This run uses the IHP SG13G2 PDK with a modified .lib file. The gates' delay, capacitance and power values were changed, so the results differ from those of the original IHP SG13G2. The other PDK files (.lef, .gds, wire RC) are unchanged.

`src/rtl/compuertas_sweep_if.sv`:
```
// Bundle between the sweep sequencer, its controller and the gate block.
// master: controller/gate side; slave: compuertas_sweep.
interface compuertas_sweep_if;
    logic       start;
    logic [7:0] exp_s1;
    logic [7:0] exp_s2;
    logic       A;
    logic       B;
    logic       C;
    logic       S1;
    logic       S2;
    logic       busy;
    logic       done;
    logic [7:0] tt_s1;
    logic [7:0] tt_s2;
    logic [3:0] err_count;
    logic       pass;

    modport master (
        output start, exp_s1, exp_s2, S1, S2,
        input  A, B, C, busy, done,
        input  tt_s1, tt_s2, err_count, pass
    );

    modport slave (
        input  start, exp_s1, exp_s2, S1, S2,
        output A, B, C, busy, done,
        output tt_s1, tt_s2, err_count, pass
    );
endinterface

```
`src/rtl/compuertas_sweep.sv`:
```
// Exhaustive sweep of {A,B,C} over 0..7, capturing S1/S2 truth tables.
// Ports: clk, rst_n (async, active low), bus (slave: start/exp in,
// A/B/C drive, S1/S2 sample, busy/done/tables/err_count/pass out).
module compuertas_sweep #(
    parameter int unsigned HOLD_CYCLES = 2
) (
    input logic              clk,
    input logic              rst_n,
    compuertas_sweep_if.slave bus
);
    typedef enum logic [1:0] {IDLE, DRIVE, DONE} state_e;

    localparam logic [7:0] LAST = 8'(HOLD_CYCLES - 1);

    state_e     state_q, state_d;
    logic [2:0] vec_q, vec_d;
    logic [7:0] cnt_q, cnt_d;
    logic [2:0] abc_q, abc_d;
    logic [7:0] exp1_q, exp1_d;
    logic [7:0] exp2_q, exp2_d;
    logic [7:0] tt1_q, tt1_d;
    logic [7:0] tt2_q, tt2_d;
    logic [3:0] err_q, err_d;
    logic       pass_q, pass_d;

    logic [1:0] inc;
    logic [4:0] err_sum;

    always_comb begin
        state_d = state_q;
        vec_d   = vec_q;
        cnt_d   = cnt_q;
        abc_d   = abc_q;
        exp1_d  = exp1_q;
        exp2_d  = exp2_q;
        tt1_d   = tt1_q;
        tt2_d   = tt2_q;
        err_d   = err_q;
        pass_d  = pass_q;
        inc     = 2'd0;
        err_sum = 5'd0;
        unique case (state_q)
            IDLE: begin
                if (bus.start) begin
                    state_d = DRIVE;
                    vec_d   = 3'd0;
                    cnt_d   = 8'd0;
                    abc_d   = 3'd0;
                    exp1_d  = bus.exp_s1;
                    exp2_d  = bus.exp_s2;
                    tt1_d   = 8'd0;
                    tt2_d   = 8'd0;
                    err_d   = 4'd0;
                    pass_d  = 1'b0;
                end
            end
            DRIVE: begin
                cnt_d = cnt_q + 8'd1;
                if (cnt_q == LAST) begin
                    tt1_d[vec_q] = bus.S1;
                    tt2_d[vec_q] = bus.S2;
                    inc = {1'b0, bus.S1 != exp1_q[vec_q]}
                        + {1'b0, bus.S2 != exp2_q[vec_q]};
                    err_sum = {1'b0, err_q} + {3'b0, inc};
                    // 16 mismatches do not fit in 4 bits: clamp.
                    err_d = err_sum[4] ? 4'hF : err_sum[3:0];
                    if (vec_q == 3'd7) begin
                        state_d = DONE;
                        abc_d   = 3'd0;
                        pass_d  = (err_sum == 5'd0);
                    end else begin
                        vec_d = vec_q + 3'd1;
                        abc_d = vec_q + 3'd1;
                        cnt_d = 8'd0;
                    end
                end
            end
            DONE: begin
                state_d = IDLE;
            end
            default: begin
                state_d = IDLE;
            end
        endcase
    end

    always_ff @(posedge clk or negedge rst_n) begin
        if (!rst_n) begin
            state_q <= IDLE;
            vec_q   <= 3'd0;
            cnt_q   <= 8'd0;
            abc_q   <= 3'd0;
            exp1_q  <= 8'd0;
            exp2_q  <= 8'd0;
            tt1_q   <= 8'd0;
            tt2_q   <= 8'd0;
            err_q   <= 4'd0;
            pass_q  <= 1'b0;
        end else begin
            state_q <= state_d;
            vec_q   <= vec_d;
            cnt_q   <= cnt_d;
            abc_q   <= abc_d;
            exp1_q  <= exp1_d;
            exp2_q  <= exp2_d;
            tt1_q   <= tt1_d;
            tt2_q   <= tt2_d;
            err_q   <= err_d;
            pass_q  <= pass_d;
        end
    end

    assign bus.A         = abc_q[2];
    assign bus.B         = abc_q[1];
    assign bus.C         = abc_q[0];
    assign bus.busy      = (state_q == DRIVE);
    assign bus.done      = (state_q == DONE);
    assign bus.tt_s1     = tt1_q;
    assign bus.tt_s2     = tt2_q;
    assign bus.err_count = err_q;
    assign bus.pass      = pass_q;
endmodule

```
`src/flat_wrapper.sv`:
```
// flat-port wrapper written by rule: the top's interface ports become plain ports
module compuertas_sweep_flat 
#(
    parameter int unsigned HOLD_CYCLES = 2
)
  (clk, rst_n, bus_start, bus_exp_s1, bus_exp_s2, bus_S1, bus_S2, bus_A, bus_B, bus_C, bus_busy, bus_done, bus_tt_s1, bus_tt_s2, bus_err_count, bus_pass);
  compuertas_sweep_if bus_i ();
  input logic clk;
  input logic rst_n;
  input wire logic [$bits(bus_i.start)-1:0] bus_start;
  input wire logic [$bits(bus_i.exp_s1)-1:0] bus_exp_s1;
  input wire logic [$bits(bus_i.exp_s2)-1:0] bus_exp_s2;
  input wire logic [$bits(bus_i.S1)-1:0] bus_S1;
  input wire logic [$bits(bus_i.S2)-1:0] bus_S2;
  output wire logic [$bits(bus_i.A)-1:0] bus_A;
  output wire logic [$bits(bus_i.B)-1:0] bus_B;
  output wire logic [$bits(bus_i.C)-1:0] bus_C;
  output wire logic [$bits(bus_i.busy)-1:0] bus_busy;
  output wire logic [$bits(bus_i.done)-1:0] bus_done;
  output wire logic [$bits(bus_i.tt_s1)-1:0] bus_tt_s1;
  output wire logic [$bits(bus_i.tt_s2)-1:0] bus_tt_s2;
  output wire logic [$bits(bus_i.err_count)-1:0] bus_err_count;
  output wire logic [$bits(bus_i.pass)-1:0] bus_pass;
  assign bus_i.start = bus_start;
  assign bus_i.exp_s1 = bus_exp_s1;
  assign bus_i.exp_s2 = bus_exp_s2;
  assign bus_i.S1 = bus_S1;
  assign bus_i.S2 = bus_S2;
  assign bus_A = bus_i.A;
  assign bus_B = bus_i.B;
  assign bus_C = bus_i.C;
  assign bus_busy = bus_i.busy;
  assign bus_done = bus_i.done;
  assign bus_tt_s1 = bus_i.tt_s1;
  assign bus_tt_s2 = bus_i.tt_s2;
  assign bus_err_count = bus_i.err_count;
  assign bus_pass = bus_i.pass;
  compuertas_sweep #(.HOLD_CYCLES(HOLD_CYCLES)) u_core (.clk(clk), .rst_n(rst_n), .bus(bus_i));
endmodule
```
`config.mk`:
```
export PLATFORM = ihp-sg13g2
export DESIGN_NAME = compuertas_sweep_flat
export DESIGN_NICKNAME = d
export VERILOG_FILES = /design/src/rtl/compuertas_sweep_if.sv /design/src/rtl/compuertas_sweep.sv /design/src/flat_wrapper.sv
export SDC_FILE = /design/constraint.sdc
export NUM_CORES = 1
export LEC_CHECK = 0
export ABC_AREA = 1
export BUFFER_PORTS_ARGS = -buffer_cell sg13g2_buf_2
export CAP_MARGIN = 20
export CORE_MARGIN = 24
export CORE_UTILIZATION = 56
export CTS_CLUSTER_SIZE = 8
export DETAILED_ROUTE_END_ITERATION = 10
export HOLD_SLACK_MARGIN = 0.12
export LIB_FILES = /design/modified/sg13g2_stdcell_typ_1p20V_25C.lib
export PLACE_DENSITY = 0.92
export SLEW_MARGIN = 20
export SYNTH_ARGS = -nofsm -noshare
export SYNTH_HDL_FRONTEND = slang
export SYNTH_SLANG_ARGS = --single-unit
```
`constraint.sdc`:
```
create_clock -name clk -period 3.8 [get_ports clk]
set_input_delay 0.19 -clock clk [delete_from_list [all_inputs] [get_ports clk]]
set_output_delay 0.19 -clock clk [all_outputs]
set_load 0.01 [all_outputs]
```
`ihp-sg13g2_excerpts/config.mk`:
```
# Excerpt of ihp-sg13g2/config.mk
# A value set with ?= is a default, which the design's own settings replace.
export DONT_USE_CELLS += \
sg13g2_lgcp_1 \
sg13g2_sighold \
sg13g2_slgcp_1 \
sg13g2_dfrbp_2
export CORE_MARGIN ?= 17.5
export PLACE_DENSITY ?= 0.65
export MIN_ROUTING_LAYER    ?= Metal2
export MAX_ROUTING_LAYER    ?= Metal5
```
`ihp-sg13g2_excerpts/tech.lef`:
```
# Excerpt of ihp-sg13g2/lef/sg13g2_tech.lef
LAYER Metal2
  TYPE ROUTING ;
  DIRECTION VERTICAL ;
  PITCH 0.48 ;
  WIDTH 0.20 ;
END Metal2
LAYER Metal3
  TYPE ROUTING ;
  DIRECTION HORIZONTAL ;
  PITCH 0.42 ;
  WIDTH 0.20 ;
END Metal3
LAYER Metal4
  TYPE ROUTING ;
  DIRECTION VERTICAL ;
  PITCH 0.48 ;
  WIDTH 0.20 ;
END Metal4
LAYER Metal5
  TYPE ROUTING ;
  DIRECTION HORIZONTAL ;
  PITCH 0.42 ;
  WIDTH 0.20 ;
END Metal5
# Excerpt of ihp-sg13g2/lef/sg13g2_stdcell.lef
SITE CoreSite
  CLASS CORE ;
  SIZE 0.48 BY 3.78 ;
END CoreSite
```
`ihp-sg13g2_excerpts/setRC.tcl`:
```
# Excerpt of ihp-sg13g2/setRC.tcl
# kohm/um and pF/um, for estimates until the routed wires are extracted.
set_layer_rc -layer Metal2 -resistance 2.53519E-03 -capacitance 1.69121E-04
set_layer_rc -layer Metal3 -resistance 1.54329E-03 -capacitance 1.82832E-04
set_layer_rc -layer Metal4 -resistance 6.31424E-04 -capacitance 1.66454E-04
set_layer_rc -layer Metal5 -resistance 6.84051E-04 -capacitance 8.57431E-05
set_wire_rc -signal -resistance 2.07259E-03 -capacitance 1.73072E-04
set_wire_rc -clock -resistance 2.48603E-03 -capacitance 1.44812E-04
```
`ihp-sg13g2_excerpts/modified/cells.lib`:
```
/* modified .lib: these are not the original PDK's values */
/* An excerpt, not the whole library; the values are the modified ones that the flow read. Cells:
   for some kinds of gate, the type with the most total area after synthesis of run 1. Some cells of
   the worst setup path after layout of run 1 are included. Delay tables are given for some arcs of
   that path, cut to the rows and columns near its slews and loads. The other tables are samples,
   cut to their first index points. Everything else is left out. */
/* /design/modified/sg13g2_stdcell_typ_1p20V_25C.lib (modified) */
library (sg13g2_stdcell_typ_1p20V_25C) {
  delay_model : table_lookup;
  capacitive_load_unit (1,pf);
  leakage_power_unit : "1pW";
  time_unit : "1ns";
  voltage_unit : "1V";
  nom_voltage : 1.2;
  power_lut_template (POWER_7x7ds1) {
    variable_1 : input_transition_time;
    variable_2 : total_output_net_capacitance;
  }
  lu_table_template (TIMING_DELAY_7x7ds1) {
    variable_1 : input_net_transition;
    variable_2 : total_output_net_capacitance;
  }
  power_lut_template (passive_POWER_7x1ds1) {
    variable_1 : input_transition_time;
  }
  cell (sg13g2_a21oi_1) {
    area : 9.072;
    cell_leakage_power : 56.0937;
    pin (Y) {
      direction : "output";
      function : "!((A1*A2)+B1)";
    }
    pin (A1) {
      direction : "input";
      capacitance : 0.00217002;
      rise_capacitance : 0.00214986;
      fall_capacitance : 0.00219018;
    }
    pin (A2) {
      direction : "input";
      capacitance : 0.00219563;
      rise_capacitance : 0.00222899;
      fall_capacitance : 0.00216228;
    }
    pin (B1) {
      direction : "input";
      capacitance : 0.00207237;
      rise_capacitance : 0.00212314;
      fall_capacitance : 0.00202161;
    }
  }
  cell (sg13g2_a21oi_2) {
    area : 14.5152;
    pin (Y) {
      direction : "output";
      function : "!((A1*A2)+B1)";
      timing () {
        related_pin : "A1";
        timing_sense : negative_unate;
        timing_type : combinational;
        cell_fall (TIMING_DELAY_7x7ds1) {
          index_1 ("0.0966, 0.174, 0.3294, 0.6408");
          index_2 ("0.001, 0.0468");
          values ( \
            "0.0911252, 0.251194", \
            "0.115351, 0.303859", \
            "0.148646, 0.38734", \
            "0.195056, 0.511737" \
          );
        }
      }
    }
    pin (A1) {
      direction : "input";
      capacitance : 0.00418539;
      rise_capacitance : 0.00414584;
      fall_capacitance : 0.00422493;
    }
    pin (A2) {
      direction : "input";
      capacitance : 0.0043778;
      rise_capacitance : 0.00444338;
      fall_capacitance : 0.00431222;
    }
    pin (B1) {
      direction : "input";
      capacitance : 0.00406088;
      rise_capacitance : 0.00416279;
      fall_capacitance : 0.00395896;
    }
  }
  cell (sg13g2_and3_1) {
    area : 12.7008;
    cell_leakage_power : 67.4645;
    pin (X) {
      direction : "output";
      function : "(A*B*C)";
      timing () {
        related_pin : "A";
        timing_sense : positive_unate;
        timing_type : combinational;
        cell_rise (TIMING_DELAY_7x7ds1) {
          index_1 ("0.0186, 0.0966, 0.174");
          index_2 ("0.001, 0.0234");
          values ( \
            "0.145639, 0.268123", \
            "0.197154, 0.320465", \
            "0.234655, 0.360453" \
          );
        }
      }
    }
    pin (A) {
      direction : "input";
      capacitance : 0.00230751;
      rise_capacitance : 0.00230103;
      fall_capacitance : 0.00231398;
    }
    pin (B) {
      direction : "input";
      capacitance : 0.00228811;
      rise_capacitance : 0.00232644;
      fall_capacitance : 0.00224978;
    }
    pin (C) {
      direction : "input";
      capacitance : 0.00229546;
      rise_capacitance : 0.00234472;
      fall_capacitance : 0.0022462;
    }
  }
  cell (sg13g2_buf_1) {
    area : 7.2576;
    pin (X) {
      direction : "output";
      function : "A";
      timing () {
        related_pin : "A";
        timing_sense : positive_unate;
        timing_type : combinational;
        cell_rise (TIMING_DELAY_7x7ds1) {
          index_1 ("0.0186, 0.0966, 0.174");
          index_2 ("0.039, 0.0648");
          values ( \
            "0.195436, 0.283907", \
            "0.237236, 0.325569", \
            "0.263642, 0.352123" \
          );
        }
      }
    }
    pin (A) {
      direction : "input";
      capacitance : 0.00196915;
      rise_capacitance : 0.00199468;
      fall_capacitance : 0.00194362;
    }
  }
  cell (sg13g2_buf_16) {
    area : 45.36;
    cell_leakage_power : 651.133;
    pin (X) {
      direction : "output";
      function : "A";
    }
    pin (A) {
      direction : "input";
      capacitance : 0.0148334;
      rise_capacitance : 0.0150821;
      fall_capacitance : 0.0145847;
    }
  }
  cell (sg13g2_dfrbpq_1) {
    area : 48.9888;
    cell_leakage_power : 336.941;
    pin (Q) {
      direction : "output";
      function : "IQ";
      timing () {
        related_pin : "CLK";
        timing_sense : non_unate;
        timing_type : rising_edge;
        cell_rise (TIMING_DELAY_7x7ds1) {
          index_1 ("0.0186, 0.0966, 0.174");
          index_2 ("0.001, 0.0234");
          values ( \
            "0.24072, 0.341196", \
            "0.29858, 0.399941", \
            "0.33811, 0.439285" \
          );
        }
      }
    }
    pin (CLK) {
      direction : "input";
      capacitance : 0.00227114;
      rise_capacitance : 0.00243487;
      fall_capacitance : 0.00208012;
      internal_power () {
        rise_power (passive_POWER_7x1ds1) {
          index_1 ("0.0186, 0.0966");
          values ( \
            "0.0109363, 0.0105539" \
          );
        }
      }
    }
    pin (D) {
      direction : "input";
      capacitance : 0.00116409;
      rise_capacitance : 0.00115581;
      fall_capacitance : 0.00117237;
    }
    pin (RESET_B) {
      direction : "input";
      capacitance : 0.00417106;
      rise_capacitance : 0.0041792;
      fall_capacitance : 0.00416427;
    }
    ff (IQ,IQN) {
      clear : "RESET_B'";
      clocked_on : "CLK";
      next_state : "D";
    }
  }
  cell (sg13g2_inv_1) {
    area : 5.4432;
    cell_leakage_power : 27.7214;
    pin (Y) {
      direction : "output";
      function : "!(A)";
      internal_power () {
        related_pin : "A";
        rise_power (POWER_7x7ds1) {
          index_1 ("0.0186, 0.0966, 0.174");
          index_2 ("0.001, 0.0234");
          values ( \
            "0.00118433, 0.00152297", \
            "0.00118398, 0.00133446", \
            "0.00132709, 0.00129102" \
          );
        }
      }
    }
    pin (A) {
      direction : "input";
      capacitance : 0.00255203;
      rise_capacitance : 0.00259809;
      fall_capacitance : 0.00250598;
    }
  }
  cell (sg13g2_inv_2) {
    area : 7.2576;
    pin (Y) {
      direction : "output";
      function : "!(A)";
      timing () {
        related_pin : "A";
        timing_sense : negative_unate;
        timing_type : combinational;
        cell_rise (TIMING_DELAY_7x7ds1) {
          index_1 ("0.0186, 0.0966");
          index_2 ("0.001, 0.0468");
          values ( \
            "0.0293262, 0.138255", \
            "0.0552081, 0.207814" \
          );
        }
      }
    }
    pin (A) {
      direction : "input";
      capacitance : 0.00505064;
      rise_capacitance : 0.005141;
      fall_capacitance : 0.00496028;
    }
  }
  cell (sg13g2_mux2_1) {
    area : 18.144;
    cell_leakage_power : 128.096;
    pin (X) {
      direction : "output";
      function : "(!S*A0)+(S*A1)";
      timing () {
        related_pin : "A0";
        timing_sense : positive_unate;
        timing_type : combinational;
        cell_rise (TIMING_DELAY_7x7ds1) {
          index_1 ("0.0186, 0.0966, 0.174");
          index_2 ("0.001, 0.0234");
          values ( \
            "0.080873, 0.153164", \
            "0.117227, 0.189858", \
            "0.141965, 0.215511" \
          );
        }
      }
    }
    pin (A0) {
      direction : "input";
      capacitance : 0.00266933;
      rise_capacitance : 0.00271009;
      fall_capacitance : 0.00262856;
    }
    pin (A1) {
      direction : "input";
      capacitance : 0.00276923;
      rise_capacitance : 0.00280982;
      fall_capacitance : 0.00272863;
    }
    pin (S) {
      direction : "input";
      capacitance : 0.0048483;
      rise_capacitance : 0.00489273;
      fall_capacitance : 0.00480387;
    }
  }
  cell (sg13g2_nand2_1) {
    area : 7.2576;
    cell_leakage_power : 44.6851;
    pin (Y) {
      direction : "output";
      function : "!(A*B)";
      timing () {
        related_pin : "A";
        timing_sense : negative_unate;
        timing_type : combinational;
        cell_rise (TIMING_DELAY_7x7ds1) {
          index_1 ("0.0966, 0.174");
          index_2 ("0.001, 0.0234");
          values ( \
            "0.0852259, 0.25255", \
            "0.10565, 0.318451" \
          );
        }
      }
    }
    pin (A) {
      direction : "input";
      capacitance : 0.00277049;
      rise_capacitance : 0.00281053;
      fall_capacitance : 0.00273045;
    }
    pin (B) {
      direction : "input";
      capacitance : 0.002859;
      rise_capacitance : 0.00297219;
      fall_capacitance : 0.00274579;
    }
  }
  cell (sg13g2_nor2_1) {
    area : 7.2576;
    cell_leakage_power : 48.9249;
    pin (Y) {
      direction : "output";
      function : "!(A+B)";
      internal_power () {
        related_pin : "B";
        rise_power (POWER_7x7ds1) {
          index_1 ("0.0186, 0.0966");
          index_2 ("0.001, 0.0234, 0.039");
          values ( \
            "0.00165321, 0.00196243, 0.00196429", \
            "0.00159147, 0.00177497, 0.00180125" \
          );
        }
      }
    }
    pin (A) {
      direction : "input";
      capacitance : 0.00209807;
      rise_capacitance : 0.0020784;
      fall_capacitance : 0.00211773;
    }
    pin (B) {
      direction : "input";
      capacitance : 0.00201415;
      rise_capacitance : 0.00206501;
      fall_capacitance : 0.00196328;
    }
  }
  cell (sg13g2_nor2b_2) {
    area : 12.7008;
    pin (Y) {
      direction : "output";
      function : "!(A+!B_N)";
      timing () {
        related_pin : "A";
        timing_sense : negative_unate;
        timing_type : combinational;
        cell_fall (TIMING_DELAY_7x7ds1) {
          index_1 ("0.0966, 0.174");
          index_2 ("0.001, 0.0468");
          values ( \
            "0.0636587, 0.198307", \
            "0.0800625, 0.254591" \
          );
        }
      }
    }
    pin (A) {
      direction : "input";
      capacitance : 0.00391344;
      rise_capacitance : 0.00402131;
      fall_capacitance : 0.00380558;
    }
    pin (B_N) {
      direction : "input";
      capacitance : 0.00184952;
      rise_capacitance : 0.00188026;
      fall_capacitance : 0.00181878;
    }
  }
  cell (sg13g2_o21ai_1) {
    area : 9.072;
    cell_leakage_power : 56.988;
    pin (Y) {
      direction : "output";
      function : "!((A1+A2)*B1)";
      timing () {
        related_pin : "A1";
        timing_sense : negative_unate;
        timing_type : combinational;
        cell_rise (TIMING_DELAY_7x7ds1) {
          index_1 ("0.0186, 0.0966, 0.174");
          index_2 ("0.001, 0.0234");
          values ( \
            "0.131009, 0.438309", \
            "0.186883, 0.501823", \
            "0.223213, 0.556179" \
          );
        }
      }
    }
    pin (A1) {
      direction : "input";
      capacitance : 0.00293325;
      rise_capacitance : 0.00301384;
      fall_capacitance : 0.00285266;
    }
    pin (A2) {
      direction : "input";
      capacitance : 0.00290632;
      rise_capacitance : 0.00306896;
      fall_capacitance : 0.00274368;
    }
    pin (B1) {
      direction : "input";
      capacitance : 0.00279238;
      rise_capacitance : 0.00287067;
      fall_capacitance : 0.00271409;
    }
  }
  cell (sg13g2_xnor2_1) {
    area : 14.5152;
    cell_leakage_power : 83.7498;
    pin (Y) {
      direction : "output";
      function : "!(A^B)";
      timing () {
        related_pin : "B";
        timing_sense : non_unate;
        timing_type : combinational;
        cell_rise (TIMING_DELAY_7x7ds1) {
          index_1 ("0.0186, 0.0966");
          index_2 ("0.001, 0.0234");
          values ( \
            "0.0622248, 0.237877", \
            "0.0995796, 0.285414" \
          );
        }
      }
    }
    pin (A) {
      direction : "input";
      capacitance : 0.00393525;
      rise_capacitance : 0.00395849;
      fall_capacitance : 0.00391202;
    }
    pin (B) {
      direction : "input";
      capacitance : 0.00356182;
      rise_capacitance : 0.00357673;
      fall_capacitance : 0.00354691;
    }
  }
}
```
The following results are with the modified .lib, not the original.
# Yosys cells after proc, flatten, opt, wreduce, memory -nomap -nowiden
# Index checks and enable logic that the tools add are counted.
# op_classes
n_lt_le_gt_ge	2
reduce_logical	10
eq_ne	10
muxes	35
add_sub_neg	4
# op_table
cell	n
case mux 8 bit (2 select lines)	3
two-way mux 8 bit	5
bitwise mux 8 bit	2
two-way mux 3 bit	5
two-way mux 4 bit	3
case mux 3 bit (2 select lines)	2
adder 8 x 1 -> 8 bit (second input constant)	1
equality test 8 x 1 -> 1 bit (second input constant)	1
case mux 4 bit (2 select lines)	1
AND reduction 4 bit	2
binary-select mux 1 bit (select 3 bit)	2
two-way mux 1 bit	6
two-way mux 2 bit	3
AND reduction 3 bit	2
adder 4 x 2 -> 5 bit	1
zero test 5 bit	1
less-than comparator 3 x 4 -> 1 bit (second input constant)	1
inequality test 2 x 1 -> 1 bit (second input constant)	2
inequality test 2 bit (second input constant)	2
case mux 2 bit (2 select lines)	1
AND reduction 2 bit	2
adder 3 x 1 -> 3 bit (second input constant)	1
demux 1 bit (select 3 bit)	1
equality test 3 bit (second input constant)	1
9 further kinds	10
# word_totals
out_inout_bits	26
reg_bits	53
in_bits	21
elab_cells	71

# Depth between registers and ports, before layout
# Gate-level depths: netlist of run 1.
# depth
depth_word	9
depth_mapped	15
ltp_nobuf	14

# Worst setup path before layout of run 1
# Ideal clock, no wire load.
# synth_path
kind	reg-to-reg
start	reg u_core.vec_q[0]
end	reg u_core.err_q[1] (netlist: u_core.bus.err_count[1])
setup_ns	0.181
arrival_ns	1.872
n_path_buf	0
synth_period_minus_slack_ns	2.053
t_required_ns	3.619
slack_ns	1.747
stages_incl_launch_ff	13
cell_sequence	dfrbpq_1 nand2_2 nor2_1 a22oi_1 nand2_1 nor2_1 xnor2_1 a21oi_2 nor3_2 a21oi_2 nor2b_2 nor2b_2 inv_2
# synth_via
elab_chain_len	8
word_cells_on_any_way	11
cone_classes	add/sub: 2; eq/ne: 2; mux: 7
# synth_lines
item	line_no	source
start: declaration	compuertas_sweep.sv:16	logic [2:0] vec_q, vec_d;
start signal: assignment	compuertas_sweep.sv:101	vec_q <= vec_d;
binary-select mux 1 bit (select 3 bit), on equally long branches	compuertas_sweep.sv:62, compuertas_sweep.sv:63	
two-way mux 1 bit, on equally long branches	compuertas_sweep.sv:62, compuertas_sweep.sv:63	
inequality test 1 bit, on equally long branches	compuertas_sweep.sv:62, compuertas_sweep.sv:63	
adder 1 x 1 -> 2 bit (*)	compuertas_sweep.sv:63	+ {1'b0, bus.S2 != exp2_q[vec_q]};
adder 4 x 2 -> 5 bit (*)	compuertas_sweep.sv:64	err_sum = {1'b0, err_q} + {3'b0, inc};
two-way mux 4 bit (*)	compuertas_sweep.sv:66	err_d = err_sum[4] ? 4'hF : err_sum[3:0];
two-way mux 4 bit (*)	compuertas_sweep.sv:59	if (cnt_q == LAST) begin
case mux 4 bit (2 select lines) (*)	compuertas_sweep.sv:42	unique case (state_q)
end signal: assignment	compuertas_sweep.sv:108	err_q <= err_d;
end: declaration	compuertas_sweep.sv:23	logic [3:0] err_q, err_d;
# Mark *: on every way between the ends. The rest lies on a longest branch, timed or not. The select of a mux whose other input is x is not followed.
# A chain may end at the register's enable or synchronous reset.

# Worst setup path in the final report of run 1
# layout_path
start	reg u_core.vec_q[2]
end	reg u_core.err_q[0] (netlist: u_core.bus.err_count[0])
# The elaborated chain is that of the path after synthesis.

# Cells and area after synthesis of run 1, for the excerpt's cell types
# synth_cell_usage
lib_cell	n	total_area_um2
dfrbpq_1	53	2596.4
inv_1	73	397.4
nor2_1	36	261.3
a21oi_1	28	254.0
mux2_1	13	235.9
nand2_1	15	108.9
nor2b_2	8	101.6
buf_16	1	45.4
a21oi_2	3	43.5
xnor2_1	3	43.5
inv_2	4	29.0
and3_1	2	25.4
buf_1	3	21.8
o21ai_1	2	18.1
types not in the excerpt (15)	59	645.1
all cells	303	4827.3

# Slew, load and delay along the final worst setup path of run 1
# Extracted parasitics: loads include the wires, and delays are computed at the effective capacitance, not at the whole load.
# layout_launch
kind	reg-to-reg
launch_clk_at_ns	0.2999
# layout_arcs
lib_cell	pins	edge_in_out	wire_delay_in_ns	input_transition_ns	fanout	load_pF	cell_delay_ns
dfrbpq_1	CLK->Q	rise->rise	0.0000	0.0682	4	0.0155	0.3428
buf_1	A->X	rise->rise	0.0001	0.1096	7	0.0435	0.2568
nand3_1	C->Y	rise->fall	0.0003	0.2239	3	0.0153	0.4058
inv_1	A->Y	fall->rise	0.0002	0.3173	3	0.0090	0.1868
a22oi_1	B2->Y	rise->fall	0.0001	0.1536	1	0.0035	0.1206
nand2_1	A->Y	fall->rise	0.0000	0.1383	1	0.0027	0.1108
nor2_1	B->Y	rise->fall	0.0000	0.0885	1	0.0048	0.0866
xnor2_1	B->Y	fall->rise	0.0000	0.0668	2	0.0122	0.1764
a21oi_2	A2->Y	rise->fall	0.0001	0.1779	3	0.0146	0.1765
nor3_2	C->Y	fall->rise	0.0002	0.1084	4	0.0198	0.2594
a21oi_2	A1->Y	rise->fall	0.0001	0.2615	1	0.0078	0.1664
nor2b_2	A->Y	fall->rise	0.0001	0.1140	1	0.0094	0.1334
nor2b_2	A->Y	rise->fall	0.0001	0.1135	1	0.0091	0.0926
inv_2	A->Y	fall->rise	0.0001	0.0611	1	0.0030	0.0492
# layout_path_end
arrival_ns	2.8656
t_required_ns	3.9287
slack_ns	1.0631

The following results are with the modified .lib, not the original.
==> results.md, run 1 <==
- Initial detailed-routing violation count: 220
- CTS tree: built
- Post-synth top area cell: dfrbpq_1
- Register area share after synthesis: 53.8%
- Final hold violations: 0
- Yosys cell types: 29
- Rel. slew slack: 85.8%
- Fin Clk Skew: 0.0159 ns
- Clock buffer depth: 2
- Core Rows: 23
- Sink Count: 53
- Fmax: 365 MHz
- Crit path DAT: 2.87 ns
- Antenna-violating nets left: 0
- Worst setup EP type: flop
- Clock buffer count from CTS: 9
- Max-fanout violation count: 0
- CP Buf/Inv Count: 3
- Top cells by instance count after synthesis: inv_1, dfrbpq_1, nor2_1
- Routed WL per cell: 24.7 µm
- DR WL Metal3: 3800 µm
- Wire length of the first global-routing pass: 14,800 µm
- Max_cap viols: 0
- Post-CTS setup buffer count: 0
- Yosys reg bits: 53
- Vias in the first global route: 2,210
- Worst skew pair latency: 0.30 ns
- Diodes inserted: 0
- I/O pin cnt: 47
- Final min period: 2.74 ns
- Crit path max-delay family: simple AND/OR/NAND/NOR gates
- Initial antenna violation count: 0
- Power per cell area: 332 nW/µm²
- Yosys Warn Count: 1
- Maximum level of the CTS H-tree: 3
- Worst hold-check path type: in2reg
- Slowest CP cell: nand3_1
- Largest net degree at the start of global routing: 9
- Port bufs: 46
- Core area: 8050 µm²
- Final slew viol count: 0
- WP data required: 3.93 ns
- Area of placed instances: 5270 µm²
- Crit Path Class: reg2reg
- GRT Residual Overflow: 0
- DRT Metal2 WL: 5230 µm
- Maximum vdd drop: 0.00386 V
- Synthesized net count: 324
- Initial Util: 59.9%
- Status: complete, no violations
- Layout cell share with drive strength beyond 1: 23.7%
- Tot Pwr: 1860 µW
- Cell area after layout: 5590 µm²
- Top area cells in the synthesized netlist: dfrbpq_1, inv_1, nor2_1
- Worst-path cell chain: buf_1 -> nand3_1 -> inv_1 -> a22oi_1 -> nand2_1 -> nor2_1 -> xnor2_1 -> a21oi_2 -> nor3_2 -> a21oi_2 -> nor2b_2 -> nor2b_2 -> inv_2
- Worst-path clk slew: 0.07 ns
- Setup violators final: 0
- Crit path max fanout: 7
- Mapped Cells: 303
- Slew @ Worst Pin: 0.357 ns
- Root Driver: buf_4
- DP Wirelength: 7480 µm
- Yosys top cell area share: 53.8%
- DRT Pass-1 Iters: 4
- Via count: 2,204
- Core Util, Final: 69.4%
- DIE WIDTH: 141 µm
- Tapcell count: 0
- Final worst-path cycle share: 72.0%
- DR DRC count: 0
- Nets: 400
- Critical Path Max Stage Delay: 0.41 ns
- GRT Util Overall: 6.73%
- Setup TNS: 0 ns
- Routed Metal4 length: 363 µm
- Leakage: 0.114 µW
- Vias/cell: 5.80
- Drt total wl: 9390 µm
- Top FF cell, synth: dfrbpq_1
- Post-CTS Resized: 0
- GP Congestion: 0.493
- Die ar.: 19,800 µm²
- Crit start category: flop
- Synthesized cell area: 4830 µm²
- Post-synthesis average cell area: 15.9 µm²
- CTS hold repair buffers: 8
- Most common cell in the netlist: inv_1
- Area grow syn2layout: 15.8%
- RSZ-0062 raised after global routing: no
- Die Height: 141 µm
- Min Hold Slack: 0.157 ns
per-layer routing:
metal   vias up  track usage (%)  share of wire (%)
Metal5        -                0                  0
Metal4        0            0.117                3.9
Metal3       61             9.34                 40
Metal2      995             18.6                 56
Metal1     1148                -                  -
final timing paths:
kind | slack (ns) | start | cells past startpoint | to
min in group asynchronous | 0.18 | rst_n | 1 | u_core.bus.err_count[0]
min | 0.16 | bus_exp_s1[6] | 2 | u_core.exp1_q[6]
max in group asynchronous | 2.51 | rst_n | 5 | u_core.exp1_q[5]
min reg2reg | 0.46 | u_core.exp2_q[0] | 1 | u_core.exp2_q[0]
max | 1.06 | u_core.vec_q[2] | 13 | u_core.bus.err_count[0]
max reg2reg | 1.06 | u_core.vec_q[2] | 13 | u_core.bus.err_count[0]
registers in the layout (all words and copies together) (netlist names):
name and flops:
u_core.bus.tt_s2 8, u_core.bus.tt_s1 8, u_core.cnt_q 8, u_core.bus.err_count 4
u_core.vec_q 3, u_core.exp1_q 8, u_core.abc_q 3, u_core.exp2_q 8
u_core.bus.pass 1, u_core.state_q 2
power by group:
part / switching [µW] / internal [µW] / total [µW]
registers: 72.3 / 1010 / 1080
clock network: 106 / 76.3 / 183
logic: 378 / 214 / 592
cell usage in the layout, fill, tap and decap left out, types with 3 or more instances in the layout:
cell type / n
nor2b_2: 8
buf_4: 9
buf_1: 15
dfrbpq_1: 53
dlygate4sd3_1: 10
mux2_1: 13
nor3_1: 8
xnor2_1: 3
nand3_1: 3
inv_1: 73
a21oi_1: 28
inv_2: 4
nor2_1: 36
nand2_2: 6
nand2_1: 15
buf_2: 49
nor2_2: 7
a22oi_1: 22
a21oi_2: 3
logic make-up after synthesis:
logic type / share of synthesized area [%]
compound gates: 11.7
xor+xnor: 1.20
buf+inv: 11.0
flops: 53.8
mux: 4.89
simple gates: 17.4
layout make-up:
class	count	area (µm²)
fillers	381	2460
inverters	78	445
flip-flops and latches	53	2600
repair buffers	71	689
clock buffers	12	158
multi-input cells	166	1700
through the flow:
stage / instances / setup slack (ns)
after floorplan: 303 / 1.75
after global placement: 358 / 1.22
after detailed placement: 358 / 1.16
after CTS: 378 / 1.11
after global routing: 380 / 0.842
final: 380 / 1.06
Note: power is estimated with default switching activity, not from simulation.
==> inputs of run 2 (changes only) <==
--- a/config.mk
+++ b/config.mk
@@ -9,12 +9,12 @@
 export BUFFER_PORTS_ARGS = -buffer_cell sg13g2_buf_2
 export CAP_MARGIN = 20
 export CORE_MARGIN = 24
-export CORE_UTILIZATION = 56
+export CORE_UTILIZATION = 51
 export CTS_CLUSTER_SIZE = 8
 export DETAILED_ROUTE_END_ITERATION = 10
 export HOLD_SLACK_MARGIN = 0.12
 export LIB_FILES = /design/modified/sg13g2_stdcell_typ_1p20V_25C.lib
-export PLACE_DENSITY = 0.92
+export PLACE_DENSITY = 0.89
 export SLEW_MARGIN = 20
 export SYNTH_ARGS = -nofsm -noshare
 export SYNTH_HDL_FRONTEND = slang
==> constraint.sdc (replaced) <==
create_clock -name clk -period 2.3 [get_ports clk]
set_input_delay 0.115 -clock clk [delete_from_list [all_inputs] [get_ports clk]]
set_output_delay 0.115 -clock clk [all_outputs]
set_load 0.01 [all_outputs]
The following results are with the modified .lib, not the original.
==> results.md, run 2 (same netlist as run 1, synthesis figures left out) <==
- Maximum vdd drop: 0.00489 V
- Core area: 9160 µm²
- Number of cells on the critical path: 16
- Critical path startpoint: u_core.vec_q[2]
- Fin Clk Skew: 0.0124 ns
- Nets: 462
- Maximum level of the CTS H-tree: 3
- Final setup margin: -0.199 ns
- Clock buffer depth: 2
- Worst-path clk slew: 0.06 ns
- Vias in the first global route: 2,446
- Die ar.: 21,100 µm²
- Crit path max-delay family: simple AND/OR/NAND/NOR gates
- Rel. slew slack: 86.5%
- Crit path DAT: 2.63 ns
- R2r endpoint: u_core.bus.err_count[0]
- Max-fanout violation count: 0
- Via count: 2,645
- Min Hold Slack: 0.144 ns
- Drt total wl: 11,600 µm
- Diodes inserted: 0
- CTS tree: built
- Filler cells: 388
- I/O pin cnt: 47
- Crit Path Class: reg2reg
- Fmax: 400 MHz
- RSZ-0062 raised after global routing: yes
- Crit path max fanout: 6
- Vias/cell: 5.98
- DP Wirelength: 7500 µm
- DIE WIDTH: 145 µm
- Worst-path cell chain: buf_4 -> inv_8 -> nand2_2 -> buf_1 -> inv_1 -> a22oi_1 -> nand2_1 -> nor2_2 -> xnor2_1 -> a21oi_2 -> nor3_2 -> buf_1 -> a21oi_2 -> nor2b_2 -> nor2b_2 -> inv_2
- DR DRC count: 0
- Die Height: 145 µm
- Most common cell after layout, fill and taps aside: inv_1
- Final slew viol count: 0
- Most frequent cells in the layout: inv_1, buf_1, buf_2, dfrbpq_1, nor2_1
- Cell area after layout: 6280 µm²
- Area of placed instances: 5400 µm²
- Setup violators final: 6
- DRT Pass-1 Iters: 4
- Worst hold-check path type: in2async
- Clock buffer count from CTS: 9
- R2R depth: 16
- Initial Util: 52.7%
- Setup TNS: -0.818 ns
- Port bufs: 46
- Antenna-violating nets left: 0
- Worst skew pair latency: 0.30 ns
- Sink Count: 53
- Reg2Reg Launch Point: u_core.vec_q[2]
- GRT Residual Overflow: 0
- Slowest CP cell: dfrbpq_2
- Final hold violations: 0
- Worst Setup EP: u_core.bus.err_count[0]
- Leakage: 0.139 µW
- Layout cell share with drive strength beyond 1: 29.4%
- Placed insts: 375
- GP Congestion: 0.499
- Failing checks: negative setup slack
- Area grow syn2layout: 30.1%
- Max_cap viols: 0
- Root Driver: buf_4
- Crit start category: flop
- Wire length of the first global-routing pass: 16,100 µm
- Critical Path Max Stage Delay: 0.32 ns
- Power per cell area: 543 nW/µm²
- Largest net degree at the start of global routing: 9
- GRT Util Overall: 6.71%
- Worst setup EP type: flop
- Post-layout instance count excluding filler cells: 442
- Reg2Reg Setup Slack: -0.20 ns
- Tapcell count: 0
- CP Buf/Inv Count: 6
- WP data required: 2.43 ns
- Slew @ Worst Pin: 0.338 ns
- Initial detailed-routing violation count: 280
- Initial antenna violation count: 0
- Final min period: 2.50 ns
- Final worst-path cycle share: 109%
- Core Rows: 25
- Status: finished, violations left
- Routed WL per cell: 26.3 µm
run 2: cell count changes in the layout (fill, tap and decap cells not counted), moves of 6 or more:
| cell | before | now |
|---|---|---|
| inv_2 | 4 | 10 |
| inv_1 | 73 | 66 |
| nor2_2 | 7 | 15 |
| buf_2 | 49 | 55 |
| nor2_1 | 36 | 28 |
| dlygate4sd3_1 | 10 | 16 |
| buf_1 | 15 | 60 |
run 2: cell type report:
| class | count | area (µm²) | area share (%) |
|---|---|---|---|
| sequential | 53 | 2600 | 41.4 |
| multi-input combinational | 166 | 1790 | 28.4 |
| timing repair buffer | 133 | 1270 | 20.2 |
| inverter | 78 | 468 | 7.45 |
| clock buffer | 12 | 158 | 2.51 |
run 2: worst reg2reg max path, stage delays in order, from the launching register on:
cell      delay [ns]
dfrbpq_2        0.32
buf_4           0.15
inv_8           0.06
nand2_2         0.09
buf_1           0.13
inv_1           0.12
a22oi_1         0.18
nand2_1         0.24
nor2_2          0.15
xnor2_1         0.16
a21oi_2         0.14
nor3_2          0.15
buf_1           0.15
a21oi_2         0.09
nor2b_2         0.10
nor2b_2         0.07
inv_2           0.04
run 2: through the flow:
stage               utilization [%]  power (µW)  setup WS (ns)
finish                         68.6        3410         -0.199
global route                   68.6        3620         -0.375
CTS                            65.2        3170       -0.00604
detailed placement             58.9        2800         -0.141
global placement               58.9        2740        -0.0220
floorplan                         -        2420          0.247
run 2: power by group:
part | switching (µW) | internal, µW
combinational | 813 | 505
sequential | 119 | 1670
clock | 179 | 126
total | 1110 | 2300
run 2: worst min path at each step:
| stage | cells after the start | endpoint |
|---|---|---|
| after floorplan | 0 | u_core.abc_q[0] |
| after global placement | 2 | u_core.exp2_q[4] |
| after detailed placement | 2 | u_core.exp2_q[7] |
| after CTS | 1 | u_core.exp2_q[0] |
| after global routing | 1 | u_core.exp2_q[0] |
| final | 1 | u_core.exp2_q[0] |
run 2: routing by layer:
metal   wire [µm]  global-route usage [%]
Metal4       1310                   0.666
Metal5          0                       0
Metal2       5930                    18.3
Metal3       4380                    9.09
run 2: timing repair:
action                                  CTS  global route
gates cloned                              0             0
gates resized for setup                   8            34
endpoints found under the setup margin   14            25
setup buffers                            18            25
hold buffers                             16             0
hold endpoints to repair                 16             0
pin swaps                                 6            18
==> inputs of run 3 (changes only) <==
--- a/config.mk
+++ b/config.mk
@@ -14,7 +14,7 @@
 export DETAILED_ROUTE_END_ITERATION = 10
 export HOLD_SLACK_MARGIN = 0.12
 export LIB_FILES = /design/modified/sg13g2_stdcell_typ_1p20V_25C.lib
-export PLACE_DENSITY = 0.89
+export PLACE_DENSITY = 0.86
 export SLEW_MARGIN = 20
 export SYNTH_ARGS = -nofsm -noshare
 export SYNTH_HDL_FRONTEND = slang
The following results are with the modified .lib, not the original.
==> results.md, run 3 (same netlist as run 1, synthesis figures left out) <==
- DR DRC count: 0
- Global-route track usage on Metal3: 8.79%
- Maximum vdd drop: 0.00329 V
- Pre-CTS WS: -0.0882 ns
- RSZ-0062 raised after global routing: yes
- Core area: 9160 µm²
- Final worst-path cycle share: 103%
- Failing checks: negative setup slack
- Diodes inserted: 0
- Worst hold-check path type: in2reg
- Final setup margin: -0.0672 ns
- Reg2Reg Launch Point: u_core.vec_q[0]
- DRT Pass-1 Iters: 4
- Leakage: 0.145 µW
- Antenna-violating nets left: 0
- Net switching power: 973 µW
- Slew @ Worst Pin: 0.304 ns
- Hold path startpoint: bus_exp_s1[5]
- Rel. slew slack: 87.9%
- Area of placed instances: 5390 µm²
- Area grow syn2layout: 25.1%
- Cell area after layout: 6040 µm²
- Routed WL per cell: 23.4 µm
- Most common cell after layout, fill and taps aside: inv_1
- Fin Clk Skew: 0.00884 ns
- Global routing Metal4 resource utilization: 0.279%
- Drt total wl: 9750 µm
- Critical path startpoint: u_core.vec_q[0]
- Initial detailed-routing violation count: 207
- Max-fanout violation count: 0
- I/O pin cnt: 47
- Setup TNS: -0.105 ns
- DIE WIDTH: 145 µm
- Reg2Reg Setup Slack: -0.07 ns
- Filler cells: 422
- Final hold violations: 0
- Vias in the first global route: 2,414
- CTS tree: built
- Clock share of power: 9.5%
- Setup violators final: 5
- Final min period: 2.37 ns
- Tapcell count: 0
- Root Driver: buf_4
- Max_cap viols: 0
- Initial antenna violation count: 0
- Via count: 2,359
- Power per cell area: 532 nW/µm²
- Fmax: 422 MHz
- Crit start category: flop
- Worst setup EP type: flop
- Sink Count: 53
- Layout cell share with drive strength beyond 1: 29.3%
- Wire length of the first global-routing pass: 15,200 µm
- R2r endpoint: u_core.bus.err_count[1]
- Combinational share of power: 34.8%
- Routed Metal4 length: 422 µm
- Initial Util: 52.7%
- DR WL Metal3: 3880 µm
- GP Congestion: 0.497
- Nets: 436
- DRT Metal2 WL: 5420 µm
- Crit path max fanout: 6
- Switching part of the total: 30.3%
- Seq pwr share: 55.7%
- GRT Util Overall: 6.28%
- Worst skew pair latency: 0.29 ns
- Worst Setup EP: u_core.bus.err_count[1]
- Worst-path clk slew: 0.06 ns
- Internal power: 2240 µW
- Most frequent cells in the layout: inv_1, buf_2, dfrbpq_1, buf_1, nor2_1
- Clock buffer depth: 2
- Die Height: 145 µm
- Crit path DAT: 2.49 ns
- Maximum level of the CTS H-tree: 3
- WP data required: 2.42 ns
- Vias/cell: 5.67
- Core Rows: 25
- Post-layout instance count excluding filler cells: 416
- Gr busiest metal: Metal2
- GRT Residual Overflow: 0
- Crit Path Class: reg2reg
- Die ar.: 21,100 µm²
- DP Wirelength: 7280 µm
- Largest net degree at the start of global routing: 9
- Port bufs: 46
- Status: finished, violations left
- Clock buffer count from CTS: 9
- R2R depth: 15
- Final slew viol count: 0
- GR Util Metal2: 17.1%
- Placed insts: 374
-- run 3: stage by stage --
stage                     power (µW)  util (%)  hold slack, ns
after global placement          2730      58.8           0.348
final                           3210      65.9           0.150
after CTS                       3100      63.5           0.124
after global routing            3440      65.9           0.141
after detailed placement        2780      58.8           0.350
after floorplan                 2420         -           0.264
-- run 3: critical path, stage by stage (launching register included) --
cell and delay [ns]:
dfrbpq_2 0.35, nor2_2 0.18, nand2_2 0.21, nor2b_2 0.11, nor2_1 0.10, nand2_2 0.11
nor2_2 0.09, xnor2_1 0.17, nand2_2 0.17, a21oi_2 0.15, buf_1 0.13, xnor2_1 0.13
a21oi_2 0.07, nor2b_2 0.10, nor2b_2 0.07, inv_2 0.05
-- run 3: area by class of cell --
type	count	area, µm²	area share (%)
sequential	53	2610	43.1
clock buffer	12	158	2.61
multi-input combinational	166	1770	29.4
inverter	78	455	7.54
timing repair buffer	107	1050	17.4
-- run 3: worst min path at each step --
stage | to | cells after the start | slack [ns]
after floorplan | u_core.abc_q[0] | 0 | 0.26
after global placement | u_core.exp2_q[4] | 2 | 0.35
after detailed placement | u_core.exp2_q[4] | 2 | 0.35
after CTS | u_core.bus.tt_s2[5] | 1 | 0.12
after global routing | u_core.exp1_q[5] | 3 | 0.14
final | u_core.exp1_q[5] | 3 | 0.15
-- run 3: what timing repair did --
| action | in CTS | in global routing |
|---|---|---|
| hold buffers | 15 | 1 |
| setup buffers | 2 | 12 |
| gates resized for setup | 4 | 29 |
| pin swaps | 3 | 15 |
| setup endpoints to repair | 5 | 26 |
| hold endpoints to repair | 15 | 2 |
-- run 3: power by group through the flow --
stage | Clock, µW | Combinational [µW] | Sequential [µW]
global route | 341 | 1280 | 1810
CTS | 310 | 1000 | 1790
detailed placement | 0 | 978 | 1800
finish | 305 | 1120 | 1790
global placement | 0 | 940 | 1790
floorplan | 0 | 634 | 1790
-- run 3: routing by layer --
layer	vias up	share of wire [%]
Metal4	5	4.3
Metal5	-	0.40
Metal3	75	40
Metal2	1052	56
Metal1	1227	-
